## src/rtl/pwm_motor_driver.sv

```systemverilog
// Two-motor PWM driver: command decode, dead-time on direction change, duty ramp and registered drive.
// Optional feature: define LINE_FOLLOW_EN to steer forward motion from the line detectors.
module pwm_motor_driver #(
  parameter int PWM_W       = 8,
  parameter int RAMP_STEP   = 16,
  parameter int RAMP_DIV    = 4,
  parameter int DEAD_CYCLES = 8
) (
  input  logic             clk,
  input  logic             rst_n,
  input  logic             fwd_in,
  input  logic             bwd_in,
  input  logic             left_in,
  input  logic             right_in,
  input  logic             stop_in,
  input  logic [PWM_W-1:0] speed_in,
  input  logic             ld_left,
  input  logic             ld_right,
  output logic [3:0]       m1_out,
  output logic [3:0]       m2_out,
  output logic [2:0]       state,
  output logic [PWM_W-1:0] duty
);

  localparam int PS_W = (RAMP_DIV > 1) ? $clog2(RAMP_DIV) : 1;
  localparam int DC_W = $clog2(DEAD_CYCLES + 1);

  localparam logic [PS_W-1:0]  PS_LAST   = PS_W'(RAMP_DIV - 1);
  localparam logic [PS_W-1:0]  PS_ONE    = PS_W'(1);
  localparam logic [DC_W-1:0]  DC_LOAD   = DC_W'(DEAD_CYCLES);
  localparam logic [DC_W-1:0]  DC_ONE    = DC_W'(1);
  localparam logic [PWM_W-1:0] PWM_ONE   = PWM_W'(1);
  localparam logic [PWM_W:0]   RAMP_INCR = (PWM_W+1)'(RAMP_STEP);

  typedef enum logic [2:0] {
    ST_STOP  = 3'd0,
    ST_FWD   = 3'd1,
    ST_BWD   = 3'd2,
    ST_LEFT  = 3'd3,
    ST_RIGHT = 3'd4,
    ST_DEAD  = 3'd5
  } state_t;

  state_t           r_state, w_state_nxt, w_req;
  logic [PWM_W-1:0] r_duty, w_duty_nxt;
  logic [PS_W-1:0]  r_presc, w_presc_nxt;
  logic [DC_W-1:0]  r_dead, w_dead_nxt;
  logic [PWM_W-1:0] r_pwm_cnt;
  logic [PWM_W:0]   w_ramp_sum;
  logic [3:0]       w_m1_pat, w_m2_pat;
  logic             w_pwm_on;

  // Request decode in fixed priority order
  always_comb begin
    w_req = ST_STOP;
    if (stop_in) begin
      w_req = ST_STOP;
    end else if (fwd_in) begin
`ifdef LINE_FOLLOW_EN
      if (ld_left) begin
        w_req = ST_RIGHT;
      end else if (ld_right) begin
        w_req = ST_LEFT;
      end else begin
        w_req = ST_FWD;
      end
`else
      w_req = ST_FWD;
`endif
    end else if (bwd_in) begin
      w_req = ST_BWD;
    end else if (right_in) begin
      w_req = ST_RIGHT;
    end else if (left_in) begin
      w_req = ST_LEFT;
    end else begin
      w_req = ST_STOP;
    end
  end

`ifndef LINE_FOLLOW_EN
  logic w_unused_ld;
  assign w_unused_ld = ld_left ^ ld_right;
`endif

  assign w_ramp_sum = {1'b0, r_duty} + RAMP_INCR;

  // Next state, duty ramp, prescaler and dead-time counter
  always_comb begin
    w_state_nxt = r_state;
    w_duty_nxt  = r_duty;
    w_presc_nxt = r_presc;
    w_dead_nxt  = r_dead;
    case (r_state)
      ST_STOP: begin
        w_state_nxt = w_req;
        w_duty_nxt  = '0;
        w_presc_nxt = '0;
        w_dead_nxt  = '0;
      end
      ST_FWD, ST_BWD, ST_LEFT, ST_RIGHT: begin
        if (w_req == ST_STOP) begin
          w_state_nxt = ST_STOP;
          w_duty_nxt  = '0;
          w_presc_nxt = '0;
        end else if (w_req != r_state) begin
          w_state_nxt = ST_DEAD;
          w_duty_nxt  = '0;
          w_presc_nxt = '0;
          w_dead_nxt  = DC_LOAD;
        end else if (speed_in < r_duty) begin
          w_duty_nxt = speed_in;
        end else if (r_presc == PS_LAST) begin
          w_presc_nxt = '0;
          // Wide sum so a step past all-ones still saturates at speed_in
          if (w_ramp_sum > {1'b0, speed_in}) begin
            w_duty_nxt = speed_in;
          end else begin
            w_duty_nxt = w_ramp_sum[PWM_W-1:0];
          end
        end else begin
          w_presc_nxt = r_presc + PS_ONE;
        end
      end
      ST_DEAD: begin
        if (w_req == ST_STOP) begin
          w_state_nxt = ST_STOP;
          w_duty_nxt  = '0;
          w_presc_nxt = '0;
          w_dead_nxt  = '0;
        end else if (r_dead <= DC_ONE) begin
          w_state_nxt = w_req;
          w_duty_nxt  = '0;
          w_presc_nxt = '0;
          w_dead_nxt  = '0;
        end else begin
          w_dead_nxt = r_dead - DC_ONE;
        end
      end
      default: begin
        w_state_nxt = ST_STOP;
        w_duty_nxt  = '0;
        w_presc_nxt = '0;
        w_dead_nxt  = '0;
      end
    endcase
  end

  // Bridge patterns per state; STOP, DEAD and undefined codes float both motors
  always_comb begin
    w_m1_pat = 4'b0000;
    w_m2_pat = 4'b0000;
    case (r_state)
      ST_FWD: begin
        w_m1_pat = 4'b0110;
        w_m2_pat = 4'b1001;
      end
      ST_BWD: begin
        w_m1_pat = 4'b1001;
        w_m2_pat = 4'b0110;
      end
      ST_LEFT: begin
        w_m1_pat = 4'b0000;
        w_m2_pat = 4'b1001;
      end
      ST_RIGHT: begin
        w_m1_pat = 4'b0110;
        w_m2_pat = 4'b0000;
      end
      default: begin
        w_m1_pat = 4'b0000;
        w_m2_pat = 4'b0000;
      end
    endcase
  end

  assign w_pwm_on = (r_pwm_cnt < r_duty);

  // State, duty, counters and gated motor outputs
  always_ff @(posedge clk or negedge rst_n) begin
    if (!rst_n) begin
      r_state   <= ST_STOP;
      r_duty    <= '0;
      r_presc   <= '0;
      r_dead    <= '0;
      r_pwm_cnt <= '0;
      m1_out    <= 4'b0000;
      m2_out    <= 4'b0000;
    end else begin
      r_state   <= w_state_nxt;
      r_duty    <= w_duty_nxt;
      r_presc   <= w_presc_nxt;
      r_dead    <= w_dead_nxt;
      r_pwm_cnt <= r_pwm_cnt + PWM_ONE;
      m1_out    <= w_m1_pat & {4{w_pwm_on}};
      m2_out    <= w_m2_pat & {4{w_pwm_on}};
    end
  end

  assign state = r_state;
  assign duty  = r_duty;

endmodule

```

## config.mk

```make
export PLATFORM = asap7
export DESIGN_NAME = pwm_motor_driver
export DESIGN_NICKNAME = d
export VERILOG_FILES = /design/src/rtl/pwm_motor_driver.sv
export SDC_FILE = /design/constraint.sdc
export NUM_CORES = 1
export LEC_CHECK = 0
export ABC_CLOCK_PERIOD_IN_PS = 371
export CAP_MARGIN = 20
export CORE_MARGIN = 1
export CORE_UTILIZATION = 35
export CORNER = TC
export DETAILED_ROUTE_END_ITERATION = 10
export DONT_BUFFER_PORTS = 1
export PLACE_DENSITY = 0.53
export SYNTH_ARGS = -nofsm -noshare
export SYNTH_HDL_FRONTEND = slang
export SYNTH_SLANG_ARGS = --single-unit
```

## constraint.sdc

```tcl
# times in ps, capacitances in fF
create_clock -name clk -period 371 [get_ports clk]
set_input_delay 55.65 -clock clk [delete_from_list [all_inputs] [get_ports clk]]
set_output_delay 55.65 -clock clk [all_outputs]
set_load 3 [all_outputs]
```

==> impl_metrics.yaml, run 1 <==
run_status:
  status: "finished, final reports clean"
synth:
  yosys_warnings: 1
  async_flop_share: 1.00
  synth_flop_cell: "DFFASRHQNx1"
  ys_types: 37
  ys_seq_area_frac: 0.306
  yosys.area_share.adder: 0.0135
  synth_compound_area_frac: 0.294
  syn-cell-area_sq_um: 34.7
  synth.avg_cell_area_sq_um: 0.131
  yosys.area_share.simple: 0.240
  synth_comb_area_leader: "compound AO/OA/AOI/OAI gates"
  synth_xor_area_frac: 0.0652
  synth_seq_cells: 28
  syn-instance-count: 264
clock_network:
  clock_latency_ps: 54
  clk_root_buffer_cell: "BUFx2"
  post_cts_resized: 0
  clock_sink_count: 28
  cts_tree: "done"
  clkTransAtPathRegs_ps: 52
  cts_max_path_buffers: 2
  htree_levels: 1
  numCtsBuffers: 3
power_and_ir_drop:
  switching_share: 0.450
  ir_worst_vdd_mv: 2.81
  p_per_area_nw_per_um2: 7750
  leakage_nw: 28.4
  power_frac_comb: 0.588
  finalPower_mw: 0.297
  p_seq_frac: 0.284
  pwr-share-clk: 0.129
  p_int_mw: 0.164
  power.switching_mw: 0.134
global_routing:
  grt_max_degree: 29
  grt_pass1_vias: 2249
  grt_pass1_wl_mm: 1.11
  groute.usage.overall: 0.0602
  gr-total-overflow: 0
setup_path:
  worstSetupPathType: "reg -> reg"
  worstSetupStartpointType: "flip-flop"
  slowest_delay_ps: 71
  path_cells: "NOR2x1, AND2x2, FAx1, AO21x1, OR2x2, NOR3x1, OA21x2, AND4x1, OR3x1"
  critPathArrivalTime_ps: 404
  slowest_stage: "DFFASRHQNx1"
  crit_fanout: 6
  end_kind: "flip-flop"
  cp.required_ps: 414
finish:
  final_area_sq_um: 38.4
  diodes: 0
  post-route-util: 0.400
  fin_nets: 316
  synthToLayoutAreaGrowth_pct: 10.7
  drive_gt1_frac: 0.323
sta:
  hold_viol_final: 0
  setup_tns_ps: 0
  relSlewSlack: 0.605
  worstMarginPinSlew_ps: 127
  fin_crit_ps: 360
  period_share: 0.972
  finalSetupViolations: 0
  rsz0062_at_grt: "yes"
  max_freq_mhz: 2770
  drv_slew: 0
  clock_skew_ps: 6.27
drt:
  drc_errors: 0
  drtAntennaViolNets: 0
  drt-wirelength-per-cell_um: 1.85
  via_per_inst: 6.71
  finalWirelength_um: 683
  vias: 2476
  firstDrtPassIters: 2
  drtIter0Drc: 40
place:
  post-dp-hpwl_um: 525
  gp_congestion: 0.538
  place_area_sq_um: 37.6
  port_buffers: 0
die:
  fp.dieW_um: 12.0
  start_util: 0.361
  coreArea_sq_um: 96.1
  dieArea_sq_um: 143
  dieHeight_um: 12.0
  row_count: 36
  io_pins: 36
hold_path:
  worstHoldPathType: "in -> reg"
job:
  cap_violations: 0
==> area by class of cell <==
class | instances | area [sq um]
timing repair buffer | 19 | 1.59
tap | 72 | 2.10
inverter | 29 | 1.33
tie | 28 | 1.22
clock inverter | 1 | 0.0729
sequential | 28 | 10.6
multi-input combinational | 189 | 21.2
fill | 521 | 57.7
clock buffer | 3 | 0.219
==> timing repair <==
item                                    4_1_cts  5_1_grt
hold buffers                                  5        0
endpoints found under the hold margin        32        0
endpoints found under the setup margin        0        2
setup buffers                                 0        2
==> worst paths after layout <==
path	startpoint	endpoint	slack, ps	cells after the start
worst max-delay path	duty[4]$_DFFE_PN0P_	duty[4]$_DFFE_PN0P_	11	9
worst min-delay path	speed_in[7]	duty[7]$_DFFE_PN0P_	9	3
worst max register to register	duty[4]$_DFFE_PN0P_	duty[4]$_DFFE_PN0P_	11	9
worst min register to register	r_dead[3]$_DFFE_PN0P_	r_dead[3]$_DFFE_PN0P_	58	1
max in group asynchronous	rst_n	state[1]$_DFFE_PN0P_	328	1
min in group asynchronous	rst_n	duty[3]$_DFFE_PN0P_	14	1
==> Yosys cell counts, drive strengths merged, types with 4 or more instances <==
library cell  count  area share
OAI21            13       0.044
OR2               5       0.013
OA211             8       0.027
AO22              5       0.020
AO221             5       0.021
AND3              8       0.020
NAND2            18       0.045
NOR3              4       0.019
INV              29       0.038
OR4               5       0.015
OR5               4       0.013
OAI22             4       0.017
AND2             18       0.045
NOR2             11       0.028
AO21             15       0.038
AO32              6       0.020
XNOR2             7       0.033
OA22              4       0.017
DFFASRHQN        28        0.31
OR3              13       0.033
XOR2              7       0.032
OA21             12       0.035
BUF              17       0.042
==> state kept, by name (all words and copies together), names as in the netlist <==
signal	cells
duty	8
r_pwm_cnt	8
r_dead	4
state	3
m2_out	2
r_presc	2
m1_out	1
==> layer usage <==
layer | GRT usage | up-vias | routed length [um]
M3 | 0.124 | 119 | 340
M7 | 0 | - | 0
M4 | 0.0201 | 16 | 62
M2 | 0.134 | 1372 | 257
M6 | 0 | 0 | 0
M5 | 0.0155 | 0 | 23
M1 | - | 969 | -
==> through the flow <==
step	instances	hold WS, ps	setup slack, ps
2_1_floorplan	291	34.5	12.2
3_3_place_gp	358	35.4	20.9
3_5_place_dp	358	35.4	18.7
4_1_cts	367	7.85	13.9
5_1_grt	369	7.46	-1.17
6_report	369	9.42	10.5
==> power by group through the flow <==
stage	clock network (mW)	logic, mW	registers, mW
CTS	0.0401	0.172	0.0854
global placement	0	0.169	0.0878
detailed placement	0	0.169	0.0880
floorplan	0	0.158	0.0835
finish	0.0382	0.175	0.0843
global route	0.0425	0.184	0.0857
==> placed cells by master (no fill, tap or decap), drive strengths merged, types with 6 or more instances in the layout <==
cell type / instances
TIEHI: 28
AND2: 18
XNOR2: 7
OA211: 8
AO21: 15
OAI21: 13
AO32: 6
NAND2: 18
OA21: 12
INV: 30
BUF: 22
AND3: 8
OR3: 13
NOR2: 11
XOR2: 7
DFFASRHQN: 28
==> worst max-delay path: cells and delay by family, from the launching register on <==
family,cells,cell delay (ps)
AO/OA/AOI/OAI,2,65
AND/OR/NAND/NOR,6,163
adder cells (fa/ha/maj),1,49
flip-flops,1,71
==> cell families (layout without fill, tap and decap cells) <==
family                     after synthesis  count (layout)
DFF                                     28              28
xor gates and xnor gates                14              14
adders and majority gates                3               3
and+or+nand+nor                         89              89
AOI/OAI and AO/OA                       83              83
other                                    1              28
buffers and inverters                   46              52
No activity file was read; power rests on OpenSTA's default activity.
==> run 2: changes to the inputs <==
CORE_ASPECT_RATIO = 1.4   (was default)
==> impl_metrics.yaml, run 2 (synthesis results as in run 1) <==
drt:
  drt-wirelength-per-cell_um: 1.87
  drc_errors: 0
  drtIter0Drc: 20
  finalWirelength_um: 714
  vias: 2527
  firstDrtPassIters: 3
  drtAntennaViolNets: 0
  via_per_inst: 6.63
finish:
  post-route-util: 0.400
  fin_nets: 314
  fill_cells: 520
  final_area_sq_um: 38.8
  synthToLayoutAreaGrowth_pct: 12.0
  final_cell_mix: "DFFASRHQNx1, TIEHIx1, INVx1"
  drive_gt1_frac: 0.319
  diodes: 0
sta:
  relSlewSlack: 0.596
  rsz0062_at_grt: "no"
  hold_viol_final: 0
  period_share: 0.944
  max_freq_mhz: 2860
  setup_tns_ps: 0
  drv_slew: 0
  finalSetupViolations: 0
  worstMarginPinSlew_ps: 129
  setup_slack_ps: 20.9
  clock_skew_ps: 4.38
  fin_crit_ps: 350
setup_path:
  critPathArrivalTime_ps: 392
  crit_fanout: 6
  cp_num_buf_inv: 0
  end_kind: "flip-flop"
  slowest_delay_ps: 66
  worstSetupStartpointType: "flip-flop"
  cp.required_ps: 413
  path_cells: "NOR2x1, AND2x2, FAx1, AO21x1, OR2x2, NOR3x1, OA21x2, AND4x1, OR3x1"
  worstSetupPathType: "reg -> reg"
  slowest_stage: "DFFASRHQNx1"
  critPathTopFamily: "simple AND/OR/NAND/NOR gates"
place:
  post-dp-hpwl_um: 551
  dpl_worst_slack_ps: 24.6
  place_area_sq_um: 38.1
  gp_congestion: 0.558
  port_buffers: 0
clock_network:
  numCtsBuffers: 3
  clkTransAtPathRegs_ps: 31
  cts_max_path_buffers: 2
  cts_tree: "done"
  clock_latency_ps: 57
  clock_sink_count: 28
  htree_levels: 1
  clk_root_buffer_cell: "BUFx4"
power_and_ir_drop:
  p_per_area_nw_per_um2: 8020
  ir_worst_vdd_mv: 2.32
  leakage_nw: 28.4
global_routing:
  grt_max_degree: 29
  groute.usage.overall: 0.0605
  grt_pass1_vias: 2304
  grt_pass1_wl_mm: 1.12
  gr-total-overflow: 0
hold_path:
  worstHoldPathType: "in -> reg"
die:
  io_pins: 36
  fp.dieW_um: 10.4
  dieArea_sq_um: 143
  dieHeight_um: 13.8
  coreArea_sq_um: 97.2
  row_count: 43
  start_util: 0.357
run_status:
  status: "finished, final reports clean"
job:
  cap_violations: 0
==> run 2: timing repair <==
| item | CTS | global route |
|---|---|---|
| endpoints found under the setup margin | 0 | 0 |
| hold buffers | 2 | 2 |
| hold endpoints to repair | 29 | 2 |
| resized for setup | 0 | 0 |
| setup buffers | 0 | 0 |
==> run 2: where the power goes <==
part,switching [mW],leakage [nW],total (mW),internal [mW]
logic,0.0909,23.6,0.172,0.0811
clock network,0.0284,0.597,0.0523,0.0239
registers,0.0148,4.28,0.0873,0.0725
total,0.134,28.4,0.312,0.177
==> run 2: layout make-up <==
class / count / area, sq um / share of cell area
Multi-Input combinational cell: 189 / 21.2 / 0.547
Sequential cell: 28 / 10.6 / 0.273
Tap cell: 86 / 2.51 / 0.0646
Timing Repair Buffer: 17 / 1.43 / 0.0368
Inverter: 29 / 1.33 / 0.0342
Tie cell: 28 / 1.22 / 0.0315
Clock buffer: 4 / 0.481 / 0.0124
==> run 2: per-stage QoR <==
| stage | total power [mW] | hold WS, ps | cells |
|---|---|---|---|
| 2_1_floorplan | 0.242 | 34.5 | 291 |
| 3_3_place_gp | 0.258 | 35.1 | 373 |
| 3_5_place_dp | 0.259 | 35.1 | 373 |
| 4_1_cts | 0.313 | 0.273 | 379 |
| 5_1_grt | 0.325 | 0.189 | 381 |
| 6_report | 0.312 | 2.12 | 381 |
==> run 2: layer usage <==
layer	vias to the layer above	global-route usage	routed length, um
M1	967	-	-
M2	1406	0.114	243
M3	134	0.138	383
M4	20	0.0246	70
M5	0	0.0142	16
M6	0	0	0
M7	-	0	0
==> run 2: worst register-to-register path, stage delays in order (launching register included) <==
cell and delay, ps:
DFFASRHQNx1 66, NOR2x1 22, AND2x2 28, FAx1 45, AO21x1 29, OR2x2 32, NOR3x1 29, OA21x2 36
AND4x1 31, OR3x1 18
==> run 2: path summary, 6_finish.rpt <==
check	from	end	slack (ps)	depth (start not counted)
worst max register to register	duty[5]$_DFFE_PN0P_	duty[4]$_DFFE_PN0P_	21	9
worst min register to register	r_dead[3]$_DFFE_PN0P_	r_dead[3]$_DFFE_PN0P_	60	1
min in group asynchronous	rst_n	r_presc[1]$_DFFE_PN0P_	18	1
max in group asynchronous	rst_n	m1_out[2]$_DFF_PN0_	326	1
worst max-delay path	duty[5]$_DFFE_PN0P_	duty[4]$_DFFE_PN0P_	21	9
worst min-delay path	speed_in[1]	duty[1]$_DFFE_PN0P_	2	1
==> run 3: changes to the inputs <==
CORE_UTILIZATION = 46   (was 35)
PLACE_DENSITY = 0.65   (was 0.53)
==> impl_metrics.yaml, run 3 (synthesis results as in run 1) <==
run_status:
  status: "finished, final reports clean"
sta:
  rsz0062_at_grt: "no"
  hold_viol_final: 0
  finalSetupViolations: 0
  clock_skew_ps: 6.38
  relSlewSlack: 0.599
  fin_crit_ps: 354
  drv_slew: 0
  period_share: 0.954
  worstMarginPinSlew_ps: 128
  max_freq_mhz: 2830
  setup_tns_ps: 0
finish:
  final_area_sq_um: 38.2
  diodes: 0
  drive_gt1_frac: 0.316
  final_cell_mix: "DFFASRHQNx1, TIEHIx1, INVx1"
  fin_nets: 313
  post-route-util: 0.524
  synthToLayoutAreaGrowth_pct: 10.1
place:
  port_buffers: 0
  post-dp-hpwl_um: 502
  gp_congestion: 0.561
  place_area_sq_um: 37.5
clock_network:
  cts_tree: "done"
  clock_latency_ps: 55
  numCtsBuffers: 3
  clk_root_buffer_cell: "BUFx2"
  post_cts_resized: 0
  clkTransAtPathRegs_ps: 53
  htree_levels: 1
  clock_sink_count: 28
  cts_max_path_buffers: 2
global_routing:
  groute.usage.overall: 0.0713
  grt_max_degree: 29
  grt_pass1_vias: 2332
  gr-total-overflow: 0
  grt_pass1_wl_mm: 1.07
drt:
  drtAntennaViolNets: 0
  finalWirelength_um: 645
  drtIter0Drc: 55
  wl_m3_um: 346
  drc_errors: 0
  firstDrtPassIters: 3
  drt-wirelength-per-cell_um: 1.75
  vias: 2452
  wl_m4_um: 70
  wl_m2_um: 206
  via_per_inst: 6.66
power_and_ir_drop:
  ir_worst_vdd_mv: 2.10
  p_per_area_nw_per_um2: 7730
  leakage_nw: 27.9
setup_path:
  r2r_setup_slack_ps: 17
  path_cells: "NOR2x1, AND2x2, FAx1, AO21x1, OR2x2, NOR3x1, OA21x2, AND4x1, OR3x1"
  cp.required_ps: 415
  critPathArrivalTime_ps: 397
  crit_fanout: 6
  worstSetupStartpointType: "flip-flop"
  slowest_stage: "DFFASRHQNx1"
  cp_num_buf_inv: 0
  critPathTopFamily: "simple AND/OR/NAND/NOR gates"
  worstSetupPathType: "reg -> reg"
  end_kind: "flip-flop"
  slowest_delay_ps: 71
job:
  cap_violations: 0
hold_path:
  worstHoldPathType: "in -> reg"
die:
  dieArea_sq_um: 115
  dieHeight_um: 12.3
  start_util: 0.476
  io_pins: 36
  row_count: 37
  coreArea_sq_um: 72.8
  fp.dieW_um: 9.34
## run 3: cell count changes in the layout (fill, tap and decap cells not counted)
| cell | change |
|---|---|
| BUFx4 | -3 |
| BUFx2 | +4 |
| BUFx3 | -2 |
| INVx3 | +1 |
| BUFx8 | -1 |
## run 3: timing repair
item                                   4_1_cts  5_1_grt
setup buffers                                0        0
endpoints found under the hold margin       32        0
hold buffers                                 5        0
## run 3: power breakdown
group	switching (mW)	leakage (nW)	internal, mW
clock network	0.0297	0.281	0.00969
logic	0.0900	23.3	0.0792
registers	0.0143	4.28	0.0722
total	0.134	27.9	0.161
## run 3: final cells by class
class / count / area (sq um)
clock buffer: 3 / 0.219
timing repair buffer: 16 / 1.33
clock inverter: 1 / 0.0729
tap: 74 / 2.16
tie: 28 / 1.22
fill: 406 / 34.6
sequential: 28 / 10.6
inverter: 29 / 1.33
multi-input combinational: 189 / 21.2
## run 3: worst paths after layout
path                                       start                     to  cells after the start
max                          duty[5]$_DFFE_PN0P_    duty[4]$_DFFE_PN0P_                      9
min                                  speed_in[7]    duty[7]$_DFFE_PN0P_                      3
max reg2reg                  duty[5]$_DFFE_PN0P_    duty[4]$_DFFE_PN0P_                      9
min reg2reg                r_dead[3]$_DFFE_PN0P_  r_dead[3]$_DFFE_PN0P_                      1
max in group asynchronous                  rst_n    m2_out[2]$_DFF_PN0_                      1
min in group asynchronous                  rst_n    duty[1]$_DFFE_PN0P_                      1
## run 3: metal layers
metal	share of wire	up-vias	track usage
M2	0.32	1339	0.132
M3	0.54	130	0.165
M1	-	963	-
M4	0.11	20	0.0267
M5	0.034	0	0.0210
M7	0	-	0
M6	0	0	0
## run 3: worst register-to-register path: stages (launching register included)
cell and delay (ps):
DFFASRHQNx1 71, NOR2x1 22, AND2x2 28, FAx1 46
AO21x1 28, OR2x2 31, NOR3x1 29, OA21x2 37
AND4x1 32, OR3x1 19
## run 3: per-stage QoR
step	worst slack [ps]	hold WS, ps	instances	power (mW)
floorplan	12.2	34.5	291	0.242
global placement	24.5	35.2	359	0.254
detailed placement	23.6	35.1	359	0.255
CTS	19.1	7.28	368	0.296
global route	4.95	6.48	368	0.307
finish	17.2	6.90	368	0.295
